[src/rtl/store_commit_ctrl_if.sv]
// ---------------------------------------------------------------------------
// store_commit_ctrl_if
//   Bundles every non-clock signal of the store commit controller.
//   master : the controller side (drives sq_pop, dc_req_*, status).
//   slave  : the environment side (commit stage, store queue, dcache).
//
// Handshake semantics (dc_req_*):
//   A write beat transfers on a cycle where dc_req_valid && dc_req_ready.
//   Once dc_req_valid is high, dc_req_addr/data/wstrb/uncached stay stable
//   and dc_req_valid stays high until that transfer cycle; ready may toggle
//   freely and never depends combinationally on valid.
//   dc_resp_valid is a one-cycle completion pulse for an uncached beat and
//   is only meaningful while the controller waits for it.
// ---------------------------------------------------------------------------
interface store_commit_ctrl_if #(
  parameter int CNT_W = 4
);
  logic             commit_store1_valid;
  logic             commit_store2_valid;
  logic             sq_head_valid;
  logic [31:0]      sq_head_addr;
  logic [31:0]      sq_head_data;
  logic [3:0]       sq_head_wstrb;
  logic             sq_head_uncached;
  logic             sq_pop;
  logic             dc_req_valid;
  logic [31:0]      dc_req_addr;
  logic [31:0]      dc_req_data;
  logic [3:0]       dc_req_wstrb;
  logic             dc_req_uncached;
  logic             dc_req_ready;
  logic             dc_resp_valid;
  logic [CNT_W-1:0] pending_cnt;
  logic             store_full;
  logic             drain_empty;

  modport master (
    input  commit_store1_valid, commit_store2_valid,
    input  sq_head_valid, sq_head_addr, sq_head_data, sq_head_wstrb, sq_head_uncached,
    input  dc_req_ready, dc_resp_valid,
    output sq_pop,
    output dc_req_valid, dc_req_addr, dc_req_data, dc_req_wstrb, dc_req_uncached,
    output pending_cnt, store_full, drain_empty
  );

  modport slave (
    output commit_store1_valid, commit_store2_valid,
    output sq_head_valid, sq_head_addr, sq_head_data, sq_head_wstrb, sq_head_uncached,
    output dc_req_ready, dc_resp_valid,
    input  sq_pop,
    input  dc_req_valid, dc_req_addr, dc_req_data, dc_req_wstrb, dc_req_uncached,
    input  pending_cnt, store_full, drain_empty
  );
endinterface

[src/rtl/store_commit_ctrl.sv]
// ---------------------------------------------------------------------------
// store_commit_ctrl
//   Drains architecturally committed stores from the store-queue head to the
//   dcache write port, strictly in order. Counts committed-but-unpopped
//   stores (up to two commits per cycle), pops the SQ head, presents a
//   registered valid/ready write request, and blocks on uncached stores
//   until their write response.
// Ports
//   clk         : clock
//   resetn      : asynchronous active-low reset
//   bus         : store_commit_ctrl_if.master (commit, SQ head, dcache
//                 request/response, pending_cnt/store_full/drain_empty)
//   o_dbg_state : current FSM state (0 IDLE, 1 REQ, 2 WAIT)
// ---------------------------------------------------------------------------
module store_commit_ctrl #(
  parameter int PENDING_MAX = 8,
  parameter int CNT_W       = 4
) (
  input  logic                       clk,
  input  logic                       resetn,
  store_commit_ctrl_if.master        bus,
  output logic [1:0]                 o_dbg_state
);

  typedef enum logic [1:0] {
    S_IDLE = 2'd0,
    S_REQ  = 2'd1,
    S_WAIT = 2'd2
  } state_t;

  localparam logic [CNT_W:0]   MAX_W  = (CNT_W+1)'(PENDING_MAX);
  localparam logic [CNT_W-1:0] MAX_C  = CNT_W'(PENDING_MAX);
  localparam logic [CNT_W-1:0] FULL_C = CNT_W'(PENDING_MAX - 1);

  state_t           r_state;
  logic [CNT_W-1:0] r_cnt;
  logic [31:0]      r_addr;
  logic [31:0]      r_data;
  logic [3:0]       r_wstrb;
  logic             r_unc;

  logic             w_cnt_nz;
  logic             w_pop;
  logic [CNT_W:0]   w_inc_sum;
  logic [CNT_W:0]   w_cnt_sum;
  logic [CNT_W-1:0] w_cnt_next;

  assign w_cnt_nz = (r_cnt != '0);

  // The pop is decoded combinationally from registered state so that a
  // store committed in cycle t is popped in t+1 and requested in t+2.
  // In REQ a cached beat being accepted frees the request register, so the
  // next head can be loaded in the same cycle for 1 store/cycle throughput.
  always_comb begin
    w_pop = 1'b0;
    case (r_state)
      S_IDLE:  w_pop = w_cnt_nz && bus.sq_head_valid;
      S_REQ:   w_pop = bus.dc_req_ready && !r_unc && w_cnt_nz && bus.sq_head_valid;
      default: w_pop = 1'b0;
    endcase
  end

  // One extra bit so the sum can exceed PENDING_MAX before saturation.
  // A pop only happens with r_cnt > 0, so the subtraction cannot wrap.
  assign w_inc_sum = {1'b0, r_cnt}
                   + {{CNT_W{1'b0}}, bus.commit_store1_valid}
                   + {{CNT_W{1'b0}}, bus.commit_store2_valid};
  assign w_cnt_sum = w_inc_sum - {{CNT_W{1'b0}}, w_pop};
  assign w_cnt_next = (w_cnt_sum > MAX_W) ? MAX_C : w_cnt_sum[CNT_W-1:0];

  always_ff @(posedge clk or negedge resetn) begin
    if (!resetn) begin
      r_state <= S_IDLE;
      r_cnt   <= '0;
      r_addr  <= '0;
      r_data  <= '0;
      r_wstrb <= '0;
      r_unc   <= 1'b0;
    end else begin
      r_cnt <= w_cnt_next;
      if (w_pop) begin
        r_addr  <= bus.sq_head_addr;
        r_data  <= bus.sq_head_data;
        r_wstrb <= bus.sq_head_wstrb;
        r_unc   <= bus.sq_head_uncached;
      end
      case (r_state)
        S_IDLE: begin
          if (w_pop) r_state <= S_REQ;
        end
        S_REQ: begin
          if (bus.dc_req_ready) begin
            if (r_unc)       r_state <= S_WAIT;
            else if (!w_pop) r_state <= S_IDLE;
          end
        end
        S_WAIT: begin
          if (bus.dc_resp_valid) r_state <= S_IDLE;
        end
        default: r_state <= S_IDLE;
      endcase
    end
  end

  assign bus.sq_pop          = w_pop;
  assign bus.dc_req_valid    = (r_state == S_REQ);
  assign bus.dc_req_addr     = r_addr;
  assign bus.dc_req_data     = r_data;
  assign bus.dc_req_wstrb    = r_wstrb;
  assign bus.dc_req_uncached = r_unc;
  assign bus.pending_cnt     = r_cnt;
  assign bus.store_full      = (r_cnt >= FULL_C);
  assign bus.drain_empty     = !w_cnt_nz && (r_state == S_IDLE);
  assign o_dbg_state         = r_state;

  // Protocol checks on the commit stage and store queue.
  a_c2_needs_c1: assert property (@(posedge clk) disable iff (!resetn)
    bus.commit_store2_valid |-> bus.commit_store1_valid);
  a_no_overflow: assert property (@(posedge clk) disable iff (!resetn)
    w_inc_sum <= MAX_W);
  a_head_present: assert property (@(posedge clk) disable iff (!resetn)
    (r_state == S_IDLE && w_cnt_nz) |-> bus.sq_head_valid);

endmodule

[src/flat_wrapper.sv]
// flat-port wrapper written by rule: the top's interface ports become plain ports
module store_commit_ctrl_flat 
#(
  parameter int PENDING_MAX = 8,
  parameter int CNT_W       = 4
)
  (clk, resetn, o_dbg_state, bus_commit_store1_valid, bus_commit_store2_valid, bus_sq_head_valid, bus_sq_head_addr, bus_sq_head_data, bus_sq_head_wstrb, bus_sq_head_uncached, bus_dc_req_ready, bus_dc_resp_valid, bus_sq_pop, bus_dc_req_valid, bus_dc_req_addr, bus_dc_req_data, bus_dc_req_wstrb, bus_dc_req_uncached, bus_pending_cnt, bus_store_full, bus_drain_empty);
  store_commit_ctrl_if #(.CNT_W(CNT_W)) bus_i ();
  input  logic clk;
  input  logic resetn;
  output logic [1:0] o_dbg_state;
  input wire logic [$bits(bus_i.commit_store1_valid)-1:0] bus_commit_store1_valid;
  input wire logic [$bits(bus_i.commit_store2_valid)-1:0] bus_commit_store2_valid;
  input wire logic [$bits(bus_i.sq_head_valid)-1:0] bus_sq_head_valid;
  input wire logic [$bits(bus_i.sq_head_addr)-1:0] bus_sq_head_addr;
  input wire logic [$bits(bus_i.sq_head_data)-1:0] bus_sq_head_data;
  input wire logic [$bits(bus_i.sq_head_wstrb)-1:0] bus_sq_head_wstrb;
  input wire logic [$bits(bus_i.sq_head_uncached)-1:0] bus_sq_head_uncached;
  input wire logic [$bits(bus_i.dc_req_ready)-1:0] bus_dc_req_ready;
  input wire logic [$bits(bus_i.dc_resp_valid)-1:0] bus_dc_resp_valid;
  output wire logic [$bits(bus_i.sq_pop)-1:0] bus_sq_pop;
  output wire logic [$bits(bus_i.dc_req_valid)-1:0] bus_dc_req_valid;
  output wire logic [$bits(bus_i.dc_req_addr)-1:0] bus_dc_req_addr;
  output wire logic [$bits(bus_i.dc_req_data)-1:0] bus_dc_req_data;
  output wire logic [$bits(bus_i.dc_req_wstrb)-1:0] bus_dc_req_wstrb;
  output wire logic [$bits(bus_i.dc_req_uncached)-1:0] bus_dc_req_uncached;
  output wire logic [$bits(bus_i.pending_cnt)-1:0] bus_pending_cnt;
  output wire logic [$bits(bus_i.store_full)-1:0] bus_store_full;
  output wire logic [$bits(bus_i.drain_empty)-1:0] bus_drain_empty;
  assign bus_i.commit_store1_valid = bus_commit_store1_valid;
  assign bus_i.commit_store2_valid = bus_commit_store2_valid;
  assign bus_i.sq_head_valid = bus_sq_head_valid;
  assign bus_i.sq_head_addr = bus_sq_head_addr;
  assign bus_i.sq_head_data = bus_sq_head_data;
  assign bus_i.sq_head_wstrb = bus_sq_head_wstrb;
  assign bus_i.sq_head_uncached = bus_sq_head_uncached;
  assign bus_i.dc_req_ready = bus_dc_req_ready;
  assign bus_i.dc_resp_valid = bus_dc_resp_valid;
  assign bus_sq_pop = bus_i.sq_pop;
  assign bus_dc_req_valid = bus_i.dc_req_valid;
  assign bus_dc_req_addr = bus_i.dc_req_addr;
  assign bus_dc_req_data = bus_i.dc_req_data;
  assign bus_dc_req_wstrb = bus_i.dc_req_wstrb;
  assign bus_dc_req_uncached = bus_i.dc_req_uncached;
  assign bus_pending_cnt = bus_i.pending_cnt;
  assign bus_store_full = bus_i.store_full;
  assign bus_drain_empty = bus_i.drain_empty;
  store_commit_ctrl #(.PENDING_MAX(PENDING_MAX), .CNT_W(CNT_W)) u_core (.clk(clk), .resetn(resetn), .bus(bus_i), .o_dbg_state(o_dbg_state));
endmodule
[config.mk]
export PLATFORM = ihp-sg13g2
export DESIGN_NAME = store_commit_ctrl_flat
export DESIGN_NICKNAME = d
export VERILOG_FILES = /design/src/rtl/store_commit_ctrl_if.sv /design/src/rtl/store_commit_ctrl.sv /design/src/flat_wrapper.sv
export SDC_FILE = /design/constraint.sdc
export NUM_CORES = 1
export LEC_CHECK = 0
export ABC_AREA = 0
export BUFFER_PORTS_ARGS = -buffer_cell sg13g2_buf_2
export CAP_MARGIN = 20
export CORE_MARGIN = 20
export CORE_UTILIZATION = 30
export DETAILED_ROUTE_END_ITERATION = 12
export GPL_ROUTABILITY_DRIVEN = 0
export PLACE_DENSITY = 0.58
export SYNTH_ARGS = -nofsm -noshare
export SYNTH_HDL_FRONTEND = slang
export SYNTH_SLANG_ARGS = --single-unit
[constraint.sdc]
create_clock -name clk -period 2.1 [get_ports clk]
set_input_delay 0.21 -clock clk [delete_from_list [all_inputs] [get_ports clk]]
set_output_delay 0.21 -clock clk [all_outputs]
set_load 0.02 [all_outputs]
; After elaboration in Yosys (flattened, before gate mapping)
; Cells that the tools add are included.
[word_totals]
wordCells = 35
in_bits = 76
regBits = 75
output_inout_bits = 79
[classes]
eq_ne = 6
n_lt_le_gt_ge = 2
n_reduce_logical = 10
n_addsub = 3
mux = 8
[op_table]
columns = operator, count
row1 = 2-to-1 mux 2 bit, 5
row2 = case mux 2 bit (3 select lines), 1
row3 = adder 4 x 1 -> 5 bit, 1
row4 = adder 5 x 1 -> 5 bit, 1
row5 = > comparator 5 x 4 -> 1 bit (second input constant), 1
row6 = logical AND 1 bit, 5
row7 = subtractor 5 x 1 -> 5 bit, 1
row8 = greater-or-equal comparator 4 x 3 -> 1 bit (second input constant), 1
row9 = 2-to-1 mux 4 bit, 1
row10 = != test 2 bit (second input constant), 2
row11 = AND reduction 4 bit, 1
row12 = nonzero test 4 bit, 1
row13 = != test 3 x 2 -> 1 bit (second input constant), 1
row14 = == test 2 x 1 -> 1 bit (second input constant), 1
row15 = == test 2 bit (second input constant), 1
row16 = logical NOT 1 bit, 2
row17 = logical NOT 2 bit, 1
row18 = != test 2 x 1 -> 1 bit (second input constant), 1
row19 = case mux 1 bit (2 select lines), 1

; Longest topological paths before layout
[depth]
ltp_word = 9
ltp_mapped = 7
ltp_nobuf = 5

; Worst setup path before layout
; OpenSTA, ideal clock, no wires.
[synth_path]
path_type = reg2reg
startpoint = register u_core.r_state[0] (netlist: u_core.o_dbg_state[0])
endpoint = register u_core.r_addr[0] (netlist: u_core.bus.dc_req_addr[0])
setup_ns = 0.122
arrival_ns = 0.981
period_less_slack_ns = 1.103
n_path_buf = 3
required_time_ns = 1.978
path_stages_with_launch = 7
setup_slack_ns = 0.997
path_cell_list = dfrbpq_1 -> nor2b_2 -> a221oi_1 -> buf_4 -> buf_16 -> buf_16 -> mux2_1
[synth_via]
elab_chain_cells = 2
elab_cells_between_ends = 3
cone_classes = 1 x eq/ne / 1 x mux / 1 x reduce/logical
[synth_lines]
columns = element, line_no
row1 = from (decl), store_commit_ctrl.sv:35  ; state_t r_state;
row2 = from (signal assigned), store_commit_ctrl.sv:73  ; r_state <= S_IDLE;
row3 = from (signal assigned), store_commit_ctrl.sv:89  ; if (w_pop) r_state <= S_REQ;
row4 = from (signal assigned), store_commit_ctrl.sv:93  ; if (r_unc) r_state <= S_WAIT;
row5 = == test 2 x 1 -> 1 bit, n/a
row6 = named net bus_dc_req_valid, flat_wrapper.sv:22  ; output wire logic [$bits(bus_i.dc_req_valid)-1:0] bus_dc_req_valid;
row7 = case mux 1 bit (2 select lines), store_commit_ctrl.sv:56  ; case (r_state)
row8 = named net bus_sq_pop, flat_wrapper.sv:21  ; output wire logic [$bits(bus_i.sq_pop)-1:0] bus_sq_pop;
row9 = to (signal assigned), store_commit_ctrl.sv:82  ; r_addr <= bus.sq_head_addr;
row10 = to (decl), store_commit_ctrl.sv:37  ; logic [31:0] r_addr;
; The timed path passes the listed nets, and every way through them passes these cells.
; A chain may end at the register's enable or synchronous reset.

; Worst setup path after layout
[layout_path]
startpoint = register u_core.r_cnt[3] (netlist: u_core.bus.pending_cnt[3])
endpoint = output port bus_sq_pop
[layout_via]
elab_chain_cells = 4
elab_cells_between_ends = 5
cone_classes = 1 x mux / 4 x reduce/logical
[layout_lines]
columns = element, line_no
row1 = from (decl), store_commit_ctrl.sv:36  ; logic [CNT_W-1:0] r_cnt;
row2 = from (signal assigned), store_commit_ctrl.sv:80  ; r_cnt <= w_cnt_next;
row3 = nonzero test 4 bit (*), store_commit_ctrl.sv:48  ; assign w_cnt_nz = (r_cnt != '0);
row4 = logical AND 1 bit (2 in series), store_commit_ctrl.sv:58  ; S_REQ: w_pop = bus.dc_req_ready && !r_unc && w_cnt_nz && bus.sq_head_valid;
row5 = case mux 1 bit (2 select lines) (*), store_commit_ctrl.sv:56
row6 = to (decl), flat_wrapper.sv:21
; Mark *: on every way between the ends. The rest lies on a longest branch, timed or not.

==> summary.txt <==
Floorplanning
  • Row count: 35
  • Initial Utilization: about a third
  • Tapcell count: 0
  • Core area: between 0.015 and 0.02 sq mm
  • DIE AREA: approximately 0.032 sq mm
  • Num ports: approximately 160
  • Die W: about 180 um
  • Die Ht: around 180 um

Logic synthesis
  • Ys Warns: 1
  • Synth cell count leaders: 75 x dfrbpq_1, 70 x mux2_1, 8 x buf_16
  • Mean area per synthesized cell: roughly 29 sq um
  • Cell taking the most area after synthesis: dfrbpq_1
  • Main synth FF type: dfrbpq_1
  • Synth unique cells: 20
  • Post-Syn Instances: 200
  • Most common cell in the netlist: dfrbpq_1
  • Synth top area cells: dfrbpq_1 64%, mux2_1 22%, buf_16 6.3%
  • Seq cells post-synth: 75
  • Cell Area, Synth: roughly 0.0058 sq mm
  • Post-synthesis net count: ~280
  • Sequential area share after synthesis: between 60% and 70%
  • Post-synth top area share: between 60% and 70%

Power and ir drop
  • Seq pwr share: between 50% and 60%
  • Leak Pwr: 731 nW
  • Logic gate share of total power: between 30% and 40%
  • VDD IR max: between 6000 and 7000 uV
  • Clock network fraction of total power: between 15 and 20%
  • Net Sw Frac: roughly a quarter
  • PD cells: approximately 850 mW/mm^2
  • Net Sw Power: ~1.7 mW
  • P_int: ~4.6 mW

Critical path
  • Worst reg2reg path depth: 7
  • FF-to-FF End: u_core.bus.pending_cnt[0]$_DFF_PN0_
  • CP top delay family: buffers and inverters
  • Setup crit start: u_core.bus.pending_cnt[3]$_DFF_PN0_
  • Critical path class: reg2out
  • Worst path bufs/invs: 3
  • Startpoint Class: flop
  • Worst path cell trace: nor2_1 > a221oi_1 > buf_2 > buf_1 > buf_2
  • Most frequent CP cell: buf_2
  • Levels on crit path: 5
  • WP data arrival: about 1.6 ns
  • Max incr delay on CP: just under 0.3 ns
  • Flop2flop setup slack: approximately 0.52 ns
  • CP endpoint kind: primary output
  • Critical Path RT: between 1.5 and 2 ns
  • Worst R2R Start: u_core.bus.pending_cnt[3]$_DFF_PN0_
  • Crit path to: bus_sq_pop
  • CP max-delay cell: a221oi_1
  • Crit-path max FO: 8

STA
  • Final worst-path cycle share: between 80 and 90%
  • Setup Viol. Count Final: 0
  • Final TNS setup: 0 ns
  • Pins over their fanout limit: 1
  • Final Hold Viols: 0
  • Max Slew Vio Count: 0
  • Max Clock Skew: between 0.007 and 0.008 ns
  • Max Fclk: 568 MHz
  • Tmin final: 1.76 ns
  • Worst Tran Pin Value: 0.293 ns
  • Slew HR: 88.3%
  • RSZ-0062 raised after global routing: no

Clock tree
  • TritonCTS Buffers: 17
  • CTS tree: built
  • CTS resizes: 0
  • CTS H-Tree Depth: 4
  • Clk pin slew, worst setup/hold paths: about 0.03 ns
  • Worst skew pair latency: about 0.33 ns
  • Bufs on Longest Clock Path: 2
  • CTS sink count: 75
  • Hold Buf Count CTS: 0
  • Postcts setup bufs: 0
  • Clk root buf: buf_4

Global routing
  • Vias in the first global route: around 2500
  • Total grt overflow: 0
  • Largest net degree at the start of global routing: 17
  • Antenna violations before repair: 0
  • Global-route wire length before repair: 18.3 mm
  • Gr usage total: around 5.4%

Finish
  • Design area: about 0.0074 sq mm
  • Fillers: 1115
  • Area growth syn-to-layout: 28.7%
  • Antenna cells: 0
  • Share of layout cells above drive strength 1: approximately 44%
  • Fin nets: around 470

Route
  • Routed wl Metal3: roughly 5.8 mm
  • TritonRoute pass-1 iters: 4
  • WL Metal4: 7 um
  • DRT Metal2 WL: about 7 mm
  • Post-DR wirelength/cell: between 30 and 40 um
  • Iteration-0 DRC Markers: 49
  • Final wirelength: about 13 mm
  • Vias/cell: approximately 5.4
  • Residual DRC: 0
  • Top sig layer: Metal4
  • Detail Route Antenna Nets: 0
  • Via count: roughly 2100

Placed design
  • DP Area: between 0.006 and 0.007 sq mm
  • Post-detail-place hpwl: 10.2 mm
  • I/O Buffers: 154

Status
  • Outcome: finished, violations left
  • Violated checks: fanout limit

Job
  • Number of max-cap violations: 0

Hold path
  • Worst min path class: in2reg
-- how the worst min path moves through the flow --
stage	startpoint	to	slack, ns	cells past startpoint
floorplan	resetn	u_core.bus.dc_req_addr[0]$_DFFE_PN0P_	0.31	0
global placement	u_core.bus.dc_req_addr[3]$_DFFE_PN0P_	u_core.bus.dc_req_addr[3]$_DFFE_PN0P_	0.31	1
detailed placement	u_core.bus.dc_req_addr[1]$_DFFE_PN0P_	u_core.bus.dc_req_addr[1]$_DFFE_PN0P_	0.31	1
CTS	bus_sq_head_data[11]	u_core.bus.dc_req_data[11]$_DFFE_PN0P_	0.05	2
global route	bus_sq_head_wstrb[3]	u_core.bus.dc_req_wstrb[3]$_DFFE_PN0P_	0.02	2
finish	bus_sq_head_addr[16]	u_core.bus.dc_req_addr[16]$_DFFE_PN0P_	0.07	2
-- power groups by stage --
stage                     registers [mW]  logic [mW]  clock network (mW)
final                               3.19        2.14               0.962
after floorplan                     3.57        1.20                   0
after detailed placement            3.21        2.18                   0
after global routing                3.25        2.30                1.05
after CTS                           3.20        2.18               0.991
after global placement              3.20        2.18                   0
-- state kept, by name, indices dropped and copies added (netlist names) --
register	cells
u_core.bus.dc_req_addr	32
u_core.bus.dc_req_data	32
u_core.bus.dc_req_wstrb	4
u_core.bus.pending_cnt	4
u_core.o_dbg_state	2
u_core.bus.dc_req_uncached	1
-- per-layer routing --
| layer | GRT usage, % | vias up |
|---|---|---|
| Metal1 | - | 1153 |
| Metal2 | 12.8 | 960 |
| Metal3 | 9.09 | 2 |
| Metal4 | 0 | 0 |
| Metal5 | 0 | - |
-- per-stage QoR --
step                      hold WS (ns)  worst slack [ns]  instances  power [mW]  utilization [%]
final                           0.0658             0.340        394        6.28             40.5
after global routing            0.0169             0.166        394        6.60             40.5
after CTS                       0.0508             0.306        394        6.37             40.5
after detailed placement         0.309             0.521        372        5.39             38.2
after global placement           0.308             0.615        372        5.38             38.2
after floorplan                  0.307             0.997        200        4.77                -
-- cells in the final DEF, fill, tap and decap left out --
| cell type | n |
|---|---|
| a21o_1 | 3 |
| a21oi_1 | 4 |
| a221oi_1 | 1 |
| a22oi_1 | 4 |
| and2_1 | 5 |
| buf_1 | 25 |
| buf_2 | 155 |
| buf_4 | 1 |
| buf_8 | 17 |
| dfrbpq_1 | 75 |
| inv_1 | 8 |
| mux2_1 | 70 |
| nand2_1 | 4 |
| nand2b_1 | 5 |
| nand3_1 | 1 |
| nor2_1 | 5 |
| nor2b_2 | 1 |
| nor3_1 | 1 |
| nor4_1 | 1 |
| o21ai_1 | 4 |
| or2_1 | 1 |
| xnor2_1 | 3 |
-- cell type report --
class	count	area [sq um]	area share (%)
sequential	75	3670	49.6
multi-input combinational	113	1690	22.8
timing repair buffer	181	1610	21.7
clock buffer	17	392	5.29
clock inverter	5	27.2	0.367
inverter	3	16.3	0.220
-- cells by family (layout without fill, tap and decap cells) --
family / after synthesis / count (layout) / share of synthesized area (%)
flops: 75 / 75 / 63.8
simple gates: 24 / 24 / 3.59
compound gates: 16 / 16 / 2.93
mux: 70 / 70 / 22.1
buf+inv: 12 / 206 / 6.84
xor+xnor: 3 / 3 / 0.756
Note: power is estimated with default switching activity, not from simulation.
